### src/rtl/core_mem_arbiter.sv
// N-channel round-robin memory arbiter: one transaction in flight, responses routed to the owning channel.
// Define MEMARB_FIXED_PRIORITY_EN to replace round-robin with lowest-index-wins priority.
module core_mem_arbiter #(
    parameter int NUM_CH = 2,
    parameter int ADDR_W = 32,
    parameter int DATA_W = 32
) (
    input  logic                     clk,
    input  logic                     reset,
    input  logic [NUM_CH-1:0]        ch_cmd_start,
    input  logic [NUM_CH-1:0]        ch_cmd_write,
    output logic [NUM_CH-1:0]        ch_cmd_ready,
    input  logic [NUM_CH*ADDR_W-1:0] ch_addr,
    input  logic [NUM_CH*DATA_W-1:0] ch_wdata,
    input  logic [NUM_CH*DATA_W-1:0] ch_wmask,
    output logic [DATA_W-1:0]        ch_rdata,
    output logic [NUM_CH-1:0]        ch_rdata_valid,
    output logic                     mem_cmd_start,
    output logic                     mem_cmd_write,
    input  logic                     mem_cmd_ready,
    output logic [ADDR_W-1:0]        mem_addr,
    output logic [DATA_W-1:0]        mem_wdata,
    output logic [DATA_W-1:0]        mem_wmask,
    input  logic [DATA_W-1:0]        mem_rdata,
    input  logic                     mem_rdata_valid
);

    localparam int CH_W = (NUM_CH > 1) ? $clog2(NUM_CH) : 1;

    typedef enum logic [1:0] {
        IDLE,
        ISSUE,
        WAIT_RD
    } state_t;

    state_t              state_q;
    logic [CH_W-1:0]     rr_ptr_q;
    logic [CH_W-1:0]     owner_q;
    logic                write_q;
    logic [ADDR_W-1:0]   addr_q;
    logic [DATA_W-1:0]   wdata_q;
    logic [DATA_W-1:0]   wmask_q;
    logic                mem_start_q;
    logic [DATA_W-1:0]   rdata_q;
    logic [NUM_CH-1:0]   rdata_valid_q;

    logic                gnt_vld_d;
    logic [CH_W-1:0]     gnt_idx_d;
    logic                sel_write_d;
    logic [ADDR_W-1:0]   sel_addr_d;
    logic [DATA_W-1:0]   sel_wdata_d;
    logic [DATA_W-1:0]   sel_wmask_d;

    // Descending scans leave the lowest matching index as the winner.
    always_comb begin
        gnt_vld_d = 1'b0;
        gnt_idx_d = '0;
`ifdef MEMARB_FIXED_PRIORITY_EN
        for (int i = NUM_CH - 1; i >= 0; i--) begin
            if (ch_cmd_start[i]) begin
                gnt_vld_d = 1'b1;
                gnt_idx_d = CH_W'(i);
            end
        end
`else
        // Wrapped candidates (<= rr_ptr) first, then the ones after rr_ptr override them.
        for (int i = NUM_CH - 1; i >= 0; i--) begin
            if (ch_cmd_start[i] && (CH_W'(i) <= rr_ptr_q)) begin
                gnt_vld_d = 1'b1;
                gnt_idx_d = CH_W'(i);
            end
        end
        for (int i = NUM_CH - 1; i >= 0; i--) begin
            if (ch_cmd_start[i] && (CH_W'(i) > rr_ptr_q)) begin
                gnt_vld_d = 1'b1;
                gnt_idx_d = CH_W'(i);
            end
        end
`endif
    end

    always_comb begin
        sel_write_d = 1'b0;
        sel_addr_d  = '0;
        sel_wdata_d = '0;
        sel_wmask_d = '0;
        for (int i = 0; i < NUM_CH; i++) begin
            if (CH_W'(i) == gnt_idx_d) begin
                sel_write_d = ch_cmd_write[i];
                sel_addr_d  = ch_addr[i*ADDR_W +: ADDR_W];
                sel_wdata_d = ch_wdata[i*DATA_W +: DATA_W];
                sel_wmask_d = ch_wmask[i*DATA_W +: DATA_W];
            end
        end
    end

    always_comb begin
        ch_cmd_ready = '0;
        for (int i = 0; i < NUM_CH; i++) begin
            if ((state_q == IDLE) && gnt_vld_d && (CH_W'(i) == gnt_idx_d)) begin
                ch_cmd_ready[i] = 1'b1;
            end
        end
    end

    always_ff @(posedge clk) begin
        if (reset) begin
            state_q       <= IDLE;
            rr_ptr_q      <= CH_W'(NUM_CH - 1);
            owner_q       <= '0;
            write_q       <= 1'b0;
            addr_q        <= '0;
            wdata_q       <= '0;
            wmask_q       <= '0;
            mem_start_q   <= 1'b0;
            rdata_q       <= '0;
            rdata_valid_q <= '0;
        end else begin
            rdata_valid_q <= '0;
            case (state_q)
                IDLE: begin
                    if (gnt_vld_d) begin
                        write_q     <= sel_write_d;
                        addr_q      <= sel_addr_d;
                        wdata_q     <= sel_wdata_d;
                        wmask_q     <= sel_wmask_d;
                        owner_q     <= gnt_idx_d;
                        rr_ptr_q    <= gnt_idx_d;
                        mem_start_q <= 1'b1;
                        state_q     <= ISSUE;
                    end
                end
                ISSUE: begin
                    if (mem_cmd_ready) begin
                        mem_start_q <= 1'b0;
                        state_q     <= write_q ? IDLE : WAIT_RD;
                    end
                end
                WAIT_RD: begin
                    if (mem_rdata_valid) begin
                        rdata_q                <= mem_rdata;
                        rdata_valid_q[owner_q] <= 1'b1;
                        state_q                <= IDLE;
                    end
                end
                default: state_q <= IDLE;
            endcase
        end
    end

    assign mem_cmd_start  = mem_start_q;
    assign mem_cmd_write  = write_q;
    assign mem_addr       = addr_q;
    assign mem_wdata      = wdata_q;
    assign mem_wmask      = wmask_q;
    assign ch_rdata       = rdata_q;
    assign ch_rdata_valid = rdata_valid_q;

endmodule

### config.mk
export PLATFORM = ihp-sg13g2
export DESIGN_NAME = core_mem_arbiter
export DESIGN_NICKNAME = d
export VERILOG_FILES = /design/src/rtl/core_mem_arbiter.sv
export SDC_FILE = /design/constraint.sdc
export NUM_CORES = 1
export LEC_CHECK = 0
export BUFFER_PORTS_ARGS = -buffer_cell sg13g2_buf_2
export CAP_MARGIN = 20
export CORE_MARGIN = 20
export CORE_UTILIZATION = 25
export DETAILED_ROUTE_END_ITERATION = 6
export SKIP_CTS_REPAIR_TIMING = 1
export SYNTH_ARGS = -nofsm -noshare
export SYNTH_HDL_FRONTEND = slang
export SYNTH_SLANG_ARGS = --single-unit
### constraint.sdc
create_clock -name clk -period 0.9 [get_ports clk]
set_input_delay 0.045 -clock clk [delete_from_list [all_inputs] [get_ports clk]]
set_output_delay 0.045 -clock clk [all_outputs]
set_load 0.01 [all_outputs]
# Word level (Yosys, flattened, before mapping)
# Index checks and enable logic that the tools add are counted.
[classes]
n_eq_ne = 5
magnitude_cmp = 4
n_reduce_logical = 13
n_mux = 21
n_bitwise = 3
[ops]
columns = ["cell", "n"]
rows = [
  ["2-to-1 mux 32 bit", 3],
  ["2-to-1 mux 1 bit", 11],
  ["2-to-1 mux 2 bit", 4],
  ["logical AND 1 bit", 6],
  ["inequality test 2 bit, second input constant", 3],
  ["case mux 2 bit (3 select lines)", 1],
  ["AND reduction 3 bit", 2],
  ["AND reduction 2 bit", 2],
  ["inverter 1 bit", 3],
  ["OR reduction 3 bit", 1],
  ["equality test 2 x 1 -> 1 bit, second input constant", 1],
  ["equality test 2 bit, second input constant", 1],
  ["zero test 2 bit", 1],
  ["less-than comparator 1 x 2 -> 1 bit, second input constant", 1],
  ["case mux 1 bit (2 select lines)", 1],
  ["nonzero test 2 bit", 1],
  ["demux 1 bit (select 1 bit)", 1],
  [">= comparator 1 bit, second input constant", 1],
  ["> comparator 1 bit, first input constant", 1],
  ["<= comparator 1 bit, first input constant", 1],
]
[totals]
input_bits = 232
ff_bits = 136
output_inout_bits = 134

# Logic depth before layout (Yosys ltp)
# Gate-level depths: netlist of the first run.
[depth]
depth_word = 8
mapped_depth = 7
ltp_nobuf = 4

# Least setup slack after synthesis of the first run
# Ideal clock, no wire load.
[synth_timing]
kind = "reg2reg"
from = "reg state_q[1]"
to = "reg wdata_q[11], in the netlist mem_wdata[11]"
period_less_slack_ns = 0.875
setup_time_ns = 0.126
required_time_ns = 0.774
t_arrival_ns = 0.749
slack_ns = 0.025
path_stages_with_launch = 7
n_path_buf = 2
cell_sequence = "dfrbpq_1 -> nor2_2 -> and3_2 -> buf_16 -> buf_16 -> a22oi_1 -> a21oi_1"
[synth_via]
elab_chain_len = 2
[synth_rtl]
columns = ["item", "line", "rtl"]
rows = [
  ["start, declared", "36", "state_t state_q;"],
  ["start signal, assigned", "136", "state_q <= write_q ? IDLE : WAIT_RD;"],
  ["zero test 2 bit", "120", "case (state_q)"],
  ["AND reduction 2 bit (no line)", "n/a", ""],
  ["end signal, assigned", "125", "wdata_q <= sel_wdata_d;"],
  ["end, declared", "41", "logic [DATA_W-1:0] wdata_q;"],
]
# No other way between the ends.
# A chain may end at the register's enable or synchronous reset.

# Worst setup path after layout of the first run
[layout_timing]
from = "reg state_q[0]"
to = "reg addr_q[28], in the netlist mem_addr[28]"
[layout_via]
elab_chain_len = 2
[layout_rtl]
columns = ["item", "line", "rtl"]
rows = [
  ["zero test 2 bit", "120", ""],
  ["AND reduction 2 bit (no line)", "n/a", ""],
  ["end signal, assigned", "124", "addr_q <= sel_addr_d;"],
  ["end, declared", "40", "logic [ADDR_W-1:0] addr_q;"],
]
# No other way between the ends.

==> results.sh, run 1 <==
export IMPL_ff2ff_setup_slack_ps=-210
export IMPL_synthTopCellsByCount="dfrbpq_1 (136), a21oi_1 (133), nand2_1 (129)"
export IMPL_grt_max_degree=17
export IMPL_cts_max_path_buffers=3
export IMPL_stdcell_count=1527
export IMPL_yosys_area_top_type="dfrbpq_1"
export IMPL_worstSetupStartpointType="flip-flop"
export IMPL_wl_per_cell_um=31.9
export IMPL_slew_headroom=0.918
export IMPL_critical_path_top_delay_family="simple AND/OR/NAND/NOR gates"
export IMPL_violations="fanout limit, setup timing"
export IMPL_viasPerCell=5.57
export IMPL_post_dp_cell_area_um2=16700
export IMPL_hold_start="reset"
export IMPL_cp_buffers_inverters=3
export IMPL_required_ps=1120
export IMPL_outcome="complete, but fails checks"
export IMPL_cts_tree="built"
export IMPL_worst_hold_path_type="in2reg"
export IMPL_cts_clk_slew_worst_paths_ps=30
export IMPL_fillers=2547
export IMPL_diodes=0
export IMPL_cp_end_kind="flip-flop"
export IMPL_synth_top_area_share=0.554
export IMPL_p_seq_frac=0.445
export IMPL_dp_hpwl_um=30700
export IMPL_yosysSeqAreaShare=0.554
export IMPL_yosys_cell_count_top_type="dfrbpq_1"
export IMPL_htreeDepth=5
export IMPL_r2r_end="mem_addr[28]"
export IMPL_core_um2=47200
export IMPL_grt_pass1_wl_um=53600
export IMPL_min_period_ps=1110
export IMPL_io_buffers=365
export IMPL_slew_violations=0
export IMPL_drc=0
export IMPL_sw_frac_of_total=0.197
export IMPL_tightest_slew_ps=205
export IMPL_initial_core_util=0.255
export IMPL_place_ws_ps=-127
export IMPL_crit_arrival_ps=1330
export IMPL_post_route_cell_area_um2=23300
export IMPL_peakVddDrop_mv=15.6
export IMPL_hold_path_cell_count=3
export IMPL_cts_buffers=49
export IMPL_maxCapViolCount=0
export IMPL_setup_slack_ps=-211
export IMPL_area_delta_synth_final_pct=93.5
export IMPL_drive_gt1_frac=0.352
export IMPL_first_global_vias=7090
export IMPL_routed_wl_um=48700
export IMPL_avgSynthCellArea_um2=18.5
export IMPL_fin_crit_sh=1.23
export IMPL_tap_cells=0
export IMPL_fmax_mhz=900
export IMPL_postSynthCellCount=651
export IMPL_setup_viol=136
export IMPL_ys_warn_count=1
export IMPL_grt_overflow=0
export IMPL_place_congestion=0.643
export IMPL_track_usage=0.0703
export IMPL_power_switching_mw=3.97
export IMPL_clkPwrFrac=0.378
export IMPL_syn_area_um2=12000
export IMPL_crit_fanout=8
export IMPL_first_pass_iters=5
export IMPL_drt_initial_drc_count=658
export IMPL_multiInputGateArea_um2=4260
export IMPL_insertion_delay_ps=370
export IMPL_report_final_hold_viol_count=0
export IMPL_dp_cells=1217
export IMPL_worstRegToRegCells=7
export IMPL_synth_cell_type_count=27
export IMPL_die_y_um=259
export IMPL_p_comb_frac=0.177
export IMPL_path_common_cell="buf_2"
export IMPL_ios=366
export IMPL_crit_chain="nor2_2, and3_2, buf_2, buf_8, buf_2, nand2_1, a21oi_1"
export IMPL_seq_area_um2=6670
export IMPL_row_count=57
export IMPL_nNetsFinal=1753
export IMPL_dr_total_vias=8513
export IMPL_p_int_mw=16.2
export IMPL_whs_endpoint="mem_cmd_start"
export IMPL_cts_root_buffer="buf_8"
export IMPL_die_area_um2=67300
export IMPL_hold_slack_ps=13.9
export IMPL_p_leak_nw=1760
export IMPL_cts_sinks=136
export IMPL_power_per_cell_area_nw_per_um2=865
export IMPL_ys_top_cells_by_area="dfrbpq_1 (55%), a21oi_1 (10%), nand2_1 (7.8%)"
export IMPL_antenna_left=0
export IMPL_crit_type="reg2reg"
export IMPL_synth_seq_cells=136
export IMPL_rsz0062_at_grt="yes"
export IMPL_antenna_found_initial=0
export IMPL_cp_slowest_stage_delay_ps=180
export IMPL_yosys_most_used_dff="dfrbpq_1"
export IMPL_cp_slowest_cell="dfrbpq_2"
export IMPL_rr_startpoint="state_q[0]"
export IMPL_fin_skew_ps=6.51
export IMPL_die_x_um=259
export IMPL_fanout_violations=1
-- layer usage --
| metal | share of wire | track usage | routed length, µm | vias up |
|---|---|---|---|---|
| Metal5 | 0.00037 | 0 | 18 | - |
| Metal4 | 0.068 | 0.000447 | 3310 | 8 |
| Metal3 | 0.42 | 0.127 | 20700 | 469 |
| Metal2 | 0.51 | 0.156 | 24700 | 4001 |
| Metal1 | - | - | - | 4035 |
-- through the flow --
| step | utilization | power [mW] | TNS (ps) |
|---|---|---|---|
| 2_1_floorplan | - | 10.2 | 0 |
| 3_3_place_gp | 0.355 | 11.3 | -8390 |
| 3_5_place_dp | 0.355 | 11.3 | -10500 |
| 4_1_cts | 0.388 | 18.9 | -12040 |
| 5_1_grt | 0.494 | 20.8 | -27360 |
| 6_report | 0.494 | 20.1 | -17110 |
-- cell families after synthesis --
| family | share of synthesized area |
|---|---|
| compound gates | 0.249 |
| buf+inv | 0.103 |
| flops | 0.554 |
| other cells | 0.000603 |
| simple gates | 0.0937 |
-- worst reg2reg max path: stages, from the launching register on --
cell	delay [ps]
dfrbpq_2	180
nor2_2	70
and3_2	160
buf_2	80
buf_8	90
buf_2	130
nand2_1	110
a21oi_1	140
-- cell usage in the layout (no fill, tap or decap), drive strengths merged --
master	n
a21o	36
a21oi	133
a221oi	1
a22oi	61
and2	1
and3	3
buf	567
dfrbpq	136
dlygate4sd3	229
inv	9
nand2	130
nand2b	4
nand3b	1
nor2	3
nor2b	3
nor3	1
o21ai	72
or2	1
tiehi	136
-- power by group through the flow --
| stage | Combinational [mW] | Sequential, mW | Clock [mW] |
|---|---|---|---|
| final | 3.56 | 8.96 | 7.61 |
| after global routing | 3.76 | 8.99 | 8.06 |
| after CTS | 2.31 | 8.94 | 7.69 |
| after detailed placement | 2.31 | 9.01 | 0 |
| after global placement | 2.29 | 8.99 | 0 |
| after floorplan | 1.13 | 9.07 | 0 |
-- registers in the layout, summed over array words and instances, names as in the netlist --
name / cells
ch_rdata: 32
ch_rdata_valid: 2
mem_addr: 32
mem_cmd_start: 1
mem_cmd_write: 1
mem_wdata: 32
mem_wmask: 32
owner_q: 1
rr_ptr_q: 1
state_q: 2
-- worst max path at each step --
stage	start	endpoint	slack (ps)	cells after the start
2_1_floorplan	state_q[1]	mem_wdata[11]	30	6
3_3_place_gp	state_q[1]	mem_wmask[20]	-100	6
3_5_place_dp	state_q[1]	mem_wmask[25]	-130	6
4_1_cts	state_q[1]	ch_cmd_ready[0]	-390	5
5_1_grt	state_q[0]	mem_addr[28]	-300	8
6_report	state_q[0]	mem_addr[28]	-210	7
-- cell type report --
cell class                 count  share of cell area
clock buffer                  49              0.0646
clock inverter                 8             0.00187
inverter                       1            0.000234
multi-input combinational    450               0.183
sequential                   136               0.286
tie                          136              0.0424
timing repair buffer         747               0.421
(Power assumes the default switching activity.)
==> inputs of run 2 (changes only) <==
==> constraint.sdc (replaced) <==
create_clock -name clk -period 1.14 [get_ports clk]
set_input_delay 0.057 -clock clk [delete_from_list [all_inputs] [get_ports clk]]
set_output_delay 0.057 -clock clk [all_outputs]
set_load 0.01 [all_outputs]
==> run 2 against run 1 <==
  * The run ends with fanout limit unresolved
  * Non-clock buffer count fell by 23
  * Sequential share of layout area rose by 1.8 points
  * Final cell count down 1.5%
  * Maximum frequency shrank 1.2%
  * Utilization down 2.9 points
  * Die area unchanged
  * Via count down 2.5%
  * Worst setup slack better by 230 ps
  * Largest power group unchanged
  * Worst hold slack improved by 2.7 ps
  * Combinational power fell by 34%
  * Highest routed layer unchanged
  * Power shrank 23%
==> results.sh, run 2 (same netlist as run 1, synthesis figures left out) <==
export IMPL_cts_tree="built"
export IMPL_tightest_slew_ps=173
export IMPL_cts_clk_slew_worst_paths_ps=30
export IMPL_p_leak_nw=1810
export IMPL_viasPerCell=5.52
export IMPL_worstSetupStartpointType="flip-flop"
export IMPL_power_per_cell_area_nw_per_um2=703
export IMPL_hold_start="reset"
export IMPL_r2r_end="mem_addr[21]"
export IMPL_fin_crit_sh=0.986
export IMPL_die_area_um2=67300
export IMPL_rr_startpoint="state_q[0]"
export IMPL_ios=366
export IMPL_nNetsFinal=1730
export IMPL_path_common_cell="buf_4"
export IMPL_io_buffers=365
export IMPL_die_y_um=259
export IMPL_power_switching_mw=3.01
export IMPL_outcome="complete, but fails checks"
export IMPL_slew_headroom=0.931
export IMPL_rsz0062_at_grt="yes"
export IMPL_sw_frac_of_total=0.195
export IMPL_report_final_hold_viol_count=0
export IMPL_layout_commonest_cell="buf_2"
export IMPL_wl_per_cell_um=31.4
export IMPL_fin_skew_ps=7.78
export IMPL_cts_root_buffer="buf_8"
export IMPL_crit_type="reg2reg"
export IMPL_wl_metal3_um=20400
export IMPL_cts_sinks=136
export IMPL_min_period_ps=1120
export IMPL_area_delta_synth_final_pct=82.2
export IMPL_maxCapViolCount=0
export IMPL_fin_total_pwr_mw=15.4
export IMPL_grt_max_degree=17
export IMPL_antenna_found_initial=0
export IMPL_first_global_vias=7070
export IMPL_slew_violations=0
export IMPL_setup_slack_ps=15.4
export IMPL_cp_buffers_inverters=3
export IMPL_setup_viol=0
export IMPL_dp_hpwl_um=30700
export IMPL_setup_tns_ps=0
export IMPL_grt_pass1_wl_um=53300
export IMPL_required_ps=1360
export IMPL_core_um2=47200
export IMPL_crit_fanout=8
export IMPL_layout_common_cells="buf_2 (384), dlygate4sd3_1 (229), tiehi (136)"
export IMPL_post_route_util=0.465
export IMPL_p_comb_frac=0.153
export IMPL_cp_slowest_cell="dfrbpq_2"
export IMPL_drt_initial_drc_count=675
export IMPL_crit_arrival_ps=1350
export IMPL_cts_max_path_buffers=3
export IMPL_cp_slowest_stage_delay_ps=190
export IMPL_htreeDepth=5
export IMPL_cts_buffers=49
export IMPL_routed_wl_metal4_um=3280
export IMPL_hold_slack_ps=16.6
export IMPL_fanout_violations=1
export IMPL_p_int_mw=12.4
export IMPL_worstRegToRegCells=7
export IMPL_place_ws_ps=-25.7
export IMPL_tap_cells=0
export IMPL_antenna_left=0
export IMPL_grt_overflow=0
export IMPL_whs_endpoint="mem_addr[25]"
export IMPL_hold_path_cell_count=3
export IMPL_row_count=57
export IMPL_cp_end_kind="flip-flop"
export IMPL_die_x_um=259
export IMPL_first_pass_iters=5
export IMPL_dr_total_vias=8301
export IMPL_clkPwrFrac=0.388
export IMPL_diodes=0
export IMPL_violations="fanout limit"
export IMPL_worst_hold_path_type="in2reg"
export IMPL_fmax_mhz=889
export IMPL_insertion_delay_ps=370
export IMPL_p_seq_frac=0.459
export IMPL_critical_path_top_delay_family="buffers and inverters"
export IMPL_crit_chain="nor2_2, and3_2, buf_4, buf_8, buf_4, a22oi_1, a21oi_1"
export IMPL_initial_core_util=0.255
export IMPL_drc=0
export IMPL_peakVddDrop_mv=10.4
export IMPL_drive_gt1_frac=0.318
export IMPL_ff2ff_setup_slack_ps=20
export IMPL_metal2_length_um=23500
export IMPL_place_congestion=0.637
export IMPL_routed_wl_um=47200
export IMPL_track_usage=0.0705
## run 2: worst reg2reg max path, stage by stage, from the launching register on
cell and delay, ps:
dfrbpq_2 190, nor2_2 100, and3_2 180, buf_4 110, buf_8 80, buf_4 120, a22oi_1 80, a21oi_1 130
## run 2: metal layers
| layer | up-vias | part of all wire | track usage |
|---|---|---|---|
| Metal1 | 3984 | - | - |
| Metal3 | 434 | 0.43 | 0.129 |
| Metal5 | - | 0.0015 | 0 |
| Metal4 | 13 | 0.069 | 0 |
| Metal2 | 3870 | 0.50 | 0.155 |
## run 2: worst max-delay path by stage
stage / from / cells past startpoint / end
final: state_q[0] / 7 / mem_addr[21]
after global routing: state_q[0] / 7 / mem_addr[21]
after CTS: state_q[1] / 5 / ch_cmd_ready[1]
after detailed placement: state_q[1] / 6 / mem_wmask[14]
after global placement: state_q[1] / 6 / mem_wmask[14]
after floorplan: state_q[1] / 6 / mem_wdata[11]
## run 2: power by group through the flow
stage                     Combinational, mW  Sequential (mW)  Clock [mW]
after floorplan                       0.891             7.16           0
after global placement                 1.66             7.10           0
after detailed placement               1.68             7.11           0
after CTS                              1.68             7.06        6.08
after global routing                   2.53             7.09        6.33
final                                  2.36             7.07        5.99
## run 2: metrics by stage
stage | cell area, µm² | instances
after CTS | 17900 | 1260
after global routing | 21900 | 1504
final | 21900 | 1504
after floorplan | 13000 | 786
after global placement | 16300 | 1203
after detailed placement | 16300 | 1203
## run 2: cell type report
class                           count  area, µm²
Fill cell                        2621      25200
Timing Repair Buffer              724       8590
Inverter                            1       5.44
Multi-Input combinational cell    450       4120
Sequential cell                   136       6670
Clock inverter                      8       43.5
Clock buffer                       49       1500
Tie cell                          136        987
==> inputs of run 3 (changes only) <==
--- a/config.mk
+++ b/config.mk
@@ -10,6 +10,7 @@
 export CORE_MARGIN = 20
 export CORE_UTILIZATION = 25
 export DETAILED_ROUTE_END_ITERATION = 6
+export REMOVE_ABC_BUFFERS = 1
 export SKIP_CTS_REPAIR_TIMING = 1
 export SYNTH_ARGS = -nofsm -noshare
 export SYNTH_HDL_FRONTEND = slang
==> run 3 against run 2 <==
  * The flow still finishes with violations (fanout limit)
  * Combinational power shrank 3%
  * Clock skew shrank 2.9 ps
  * Power down 0.34%
  * Worst setup slack better by 12 ps
  * Design area shrank 0.42%
  * Clock power barely moved
  * Global-route usage about the same
  * Register-to-register slack barely moved
  * Utilization down 0.20 points
  * Flip-flop and latch count stayed put
  * Maximum frequency increased by 1.1%
  * Via count fell by 0.86%
  * Critical endpoint is now mem_wdata[7]
  * Largest cell class unchanged
==> results.sh, run 3 (same netlist as run 1, synthesis figures left out) <==
export IMPL_fmax_mhz=899
export IMPL_grt_overflow=0
export IMPL_antenna_found_initial=0
export IMPL_layout_commonest_cell="buf_2"
export IMPL_power_per_cell_area_nw_per_um2=704
export IMPL_cp_slowest_stage_delay_ps=200
export IMPL_ios=366
export IMPL_peakVddDrop_mv=19.8
export IMPL_crit_fanout=7
export IMPL_tap_cells=0
export IMPL_use_metal4=0
export IMPL_routed_wl_um=44000
export IMPL_fin_skew_ps=4.84
export IMPL_nNetsFinal=1725
export IMPL_tightest_slew_ps=202
export IMPL_initial_core_util=0.255
export IMPL_crit_arrival_ps=1330
export IMPL_worst_hold_path_type="in2reg"
export IMPL_sw_frac_of_total=0.192
export IMPL_antenna_left=0
export IMPL_post_route_util=0.463
export IMPL_cts_clk_slew_worst_paths_ps=30
export IMPL_dp_hpwl_um=30500
export IMPL_place_congestion=0.596
export IMPL_maxCapViolCount=0
export IMPL_row_count=57
export IMPL_die_area_um2=67300
export IMPL_cts_max_path_buffers=3
export IMPL_track_usage=0.0704
export IMPL_setup_slack_ps=27.9
export IMPL_place_ws_ps=-130
export IMPL_crit_chain="nor2_2, and3_2, buf_1, buf_8, buf_2, nand2_1, a21oi_1"
export IMPL_outcome="complete, but fails checks"
export IMPL_io_buffers=365
export IMPL_report_final_hold_viol_count=0
export IMPL_first_pass_iters=4
export IMPL_slew_violations=0
export IMPL_die_x_um=259
export IMPL_min_period_ps=1110
export IMPL_worstSetupStartpointType="flip-flop"
export IMPL_cp_end_kind="flip-flop"
export IMPL_wl_per_cell_um=29.4
export IMPL_cts_sinks=136
export IMPL_post_route_cell_area_um2=21800
export IMPL_die_y_um=259
export IMPL_power_switching_mw=2.96
export IMPL_area_delta_synth_final_pct=81.5
export IMPL_p_int_mw=12.4
export IMPL_rsz0062_at_grt="yes"
export IMPL_diodes=0
export IMPL_grt_pass1_wl_um=52900
export IMPL_clkPwrFrac=0.390
export IMPL_post_dp_cell_area_um2=16300
export IMPL_violations="fanout limit"
export IMPL_htreeDepth=5
export IMPL_viasPerCell=5.49
export IMPL_grt_max_degree=17
export IMPL_slew_headroom=0.919
export IMPL_critical_path_top_delay_family="simple AND/OR/NAND/NOR gates"
export IMPL_drt_initial_drc_count=554
export IMPL_required_ps=1360
export IMPL_cp_buffers_inverters=3
export IMPL_layout_common_cells="buf_2 (389), dlygate4sd3_1 (229), tiehi (136)"
export IMPL_setup_viol=0
export IMPL_p_seq_frac=0.461
export IMPL_first_global_vias=6862
export IMPL_drive_gt1_frac=0.321
export IMPL_fanout_violations=1
export IMPL_cts_tree="built"
export IMPL_cts_buffers=49
export IMPL_drc=0
export IMPL_insertion_delay_ps=370
export IMPL_grt_busiest_layer="Metal2"
export IMPL_cts_root_buffer="buf_8"
export IMPL_metal3_usage=0.114
export IMPL_grt_use_metal2=0.173
export IMPL_cp_slowest_cell="and3_2"
export IMPL_p_leak_nw=1810
export IMPL_fin_crit_sh=0.976
export IMPL_crit_type="reg2reg"
export IMPL_core_um2=47200
export IMPL_p_comb_frac=0.150
export IMPL_dr_total_vias=8230
run 3: cell types whose count changed in the layout (fill, tap and decap cells not counted):
cell | before | now
buf_16 | 20 | 17
buf_2 | 384 | 389
nand2_1 | 129 | 128
buf_4 | 12 | 7
buf_1 | 75 | 68
buf_8 | 53 | 58
nand2_2 | 1 | 2
run 3: power groups by stage:
| stage | Clock (mW) | Sequential (mW) | Combinational (mW) |
|---|---|---|---|
| after floorplan | 0 | 7.16 | 0.541 |
| after global placement | 0 | 7.10 | 1.67 |
| after detailed placement | 0 | 7.12 | 1.69 |
| after CTS | 6.10 | 7.07 | 1.69 |
| after global routing | 6.35 | 7.10 | 2.48 |
| final | 5.98 | 7.08 | 2.30 |
run 3: final cells by class:
class / count / area [µm²]
Clock inverter: 8 / 43.5
Clock buffer: 49 / 1500
Inverter: 1 / 5.44
Tie cell: 136 / 987
Multi-Input combinational cell: 450 / 4130
Fill cell: 2663 / 25300
Sequential cell: 136 / 6670
Timing Repair Buffer: 719 / 8500
run 3: path summary, 6_finish.rpt:
kind	startpoint	to	slack [ps]	depth (start not counted)
setup / recovery	state_q[0]	mem_wdata[7]	30	7
hold / removal	reset	mem_wdata[11]	30	3
setup reg to reg	state_q[0]	mem_wdata[7]	30	7
hold reg to reg	owner_q	ch_rdata_valid[0]	280	1
run 3: per-layer routing:
metal   share of wire  wire (µm)  vias to the layer above
Metal2           0.52      22900                     3847
Metal5              0          0                        -
Metal3           0.41      18000                      404
Metal1              -          -                     3979
Metal4          0.069       3020                        0
run 3: per-stage QoR:
stage | total power, mW | hold slack (ps) | instances | setup TNS (ps)
global route | 15.9 | 11.8 | 1499 | -232
global placement | 8.77 | 229 | 1198 | 0
floorplan | 7.70 | 110 | 723 | -40830
finish | 15.4 | 30.8 | 1499 | 0
CTS | 14.9 | -178 | 1258 | -1470
detailed placement | 8.80 | 231 | 1201 | -975
run 3: worst min-delay path, cell delays in order:
cell	delay (ps)
buf_2	110
buf_2	150
a21oi_1	50
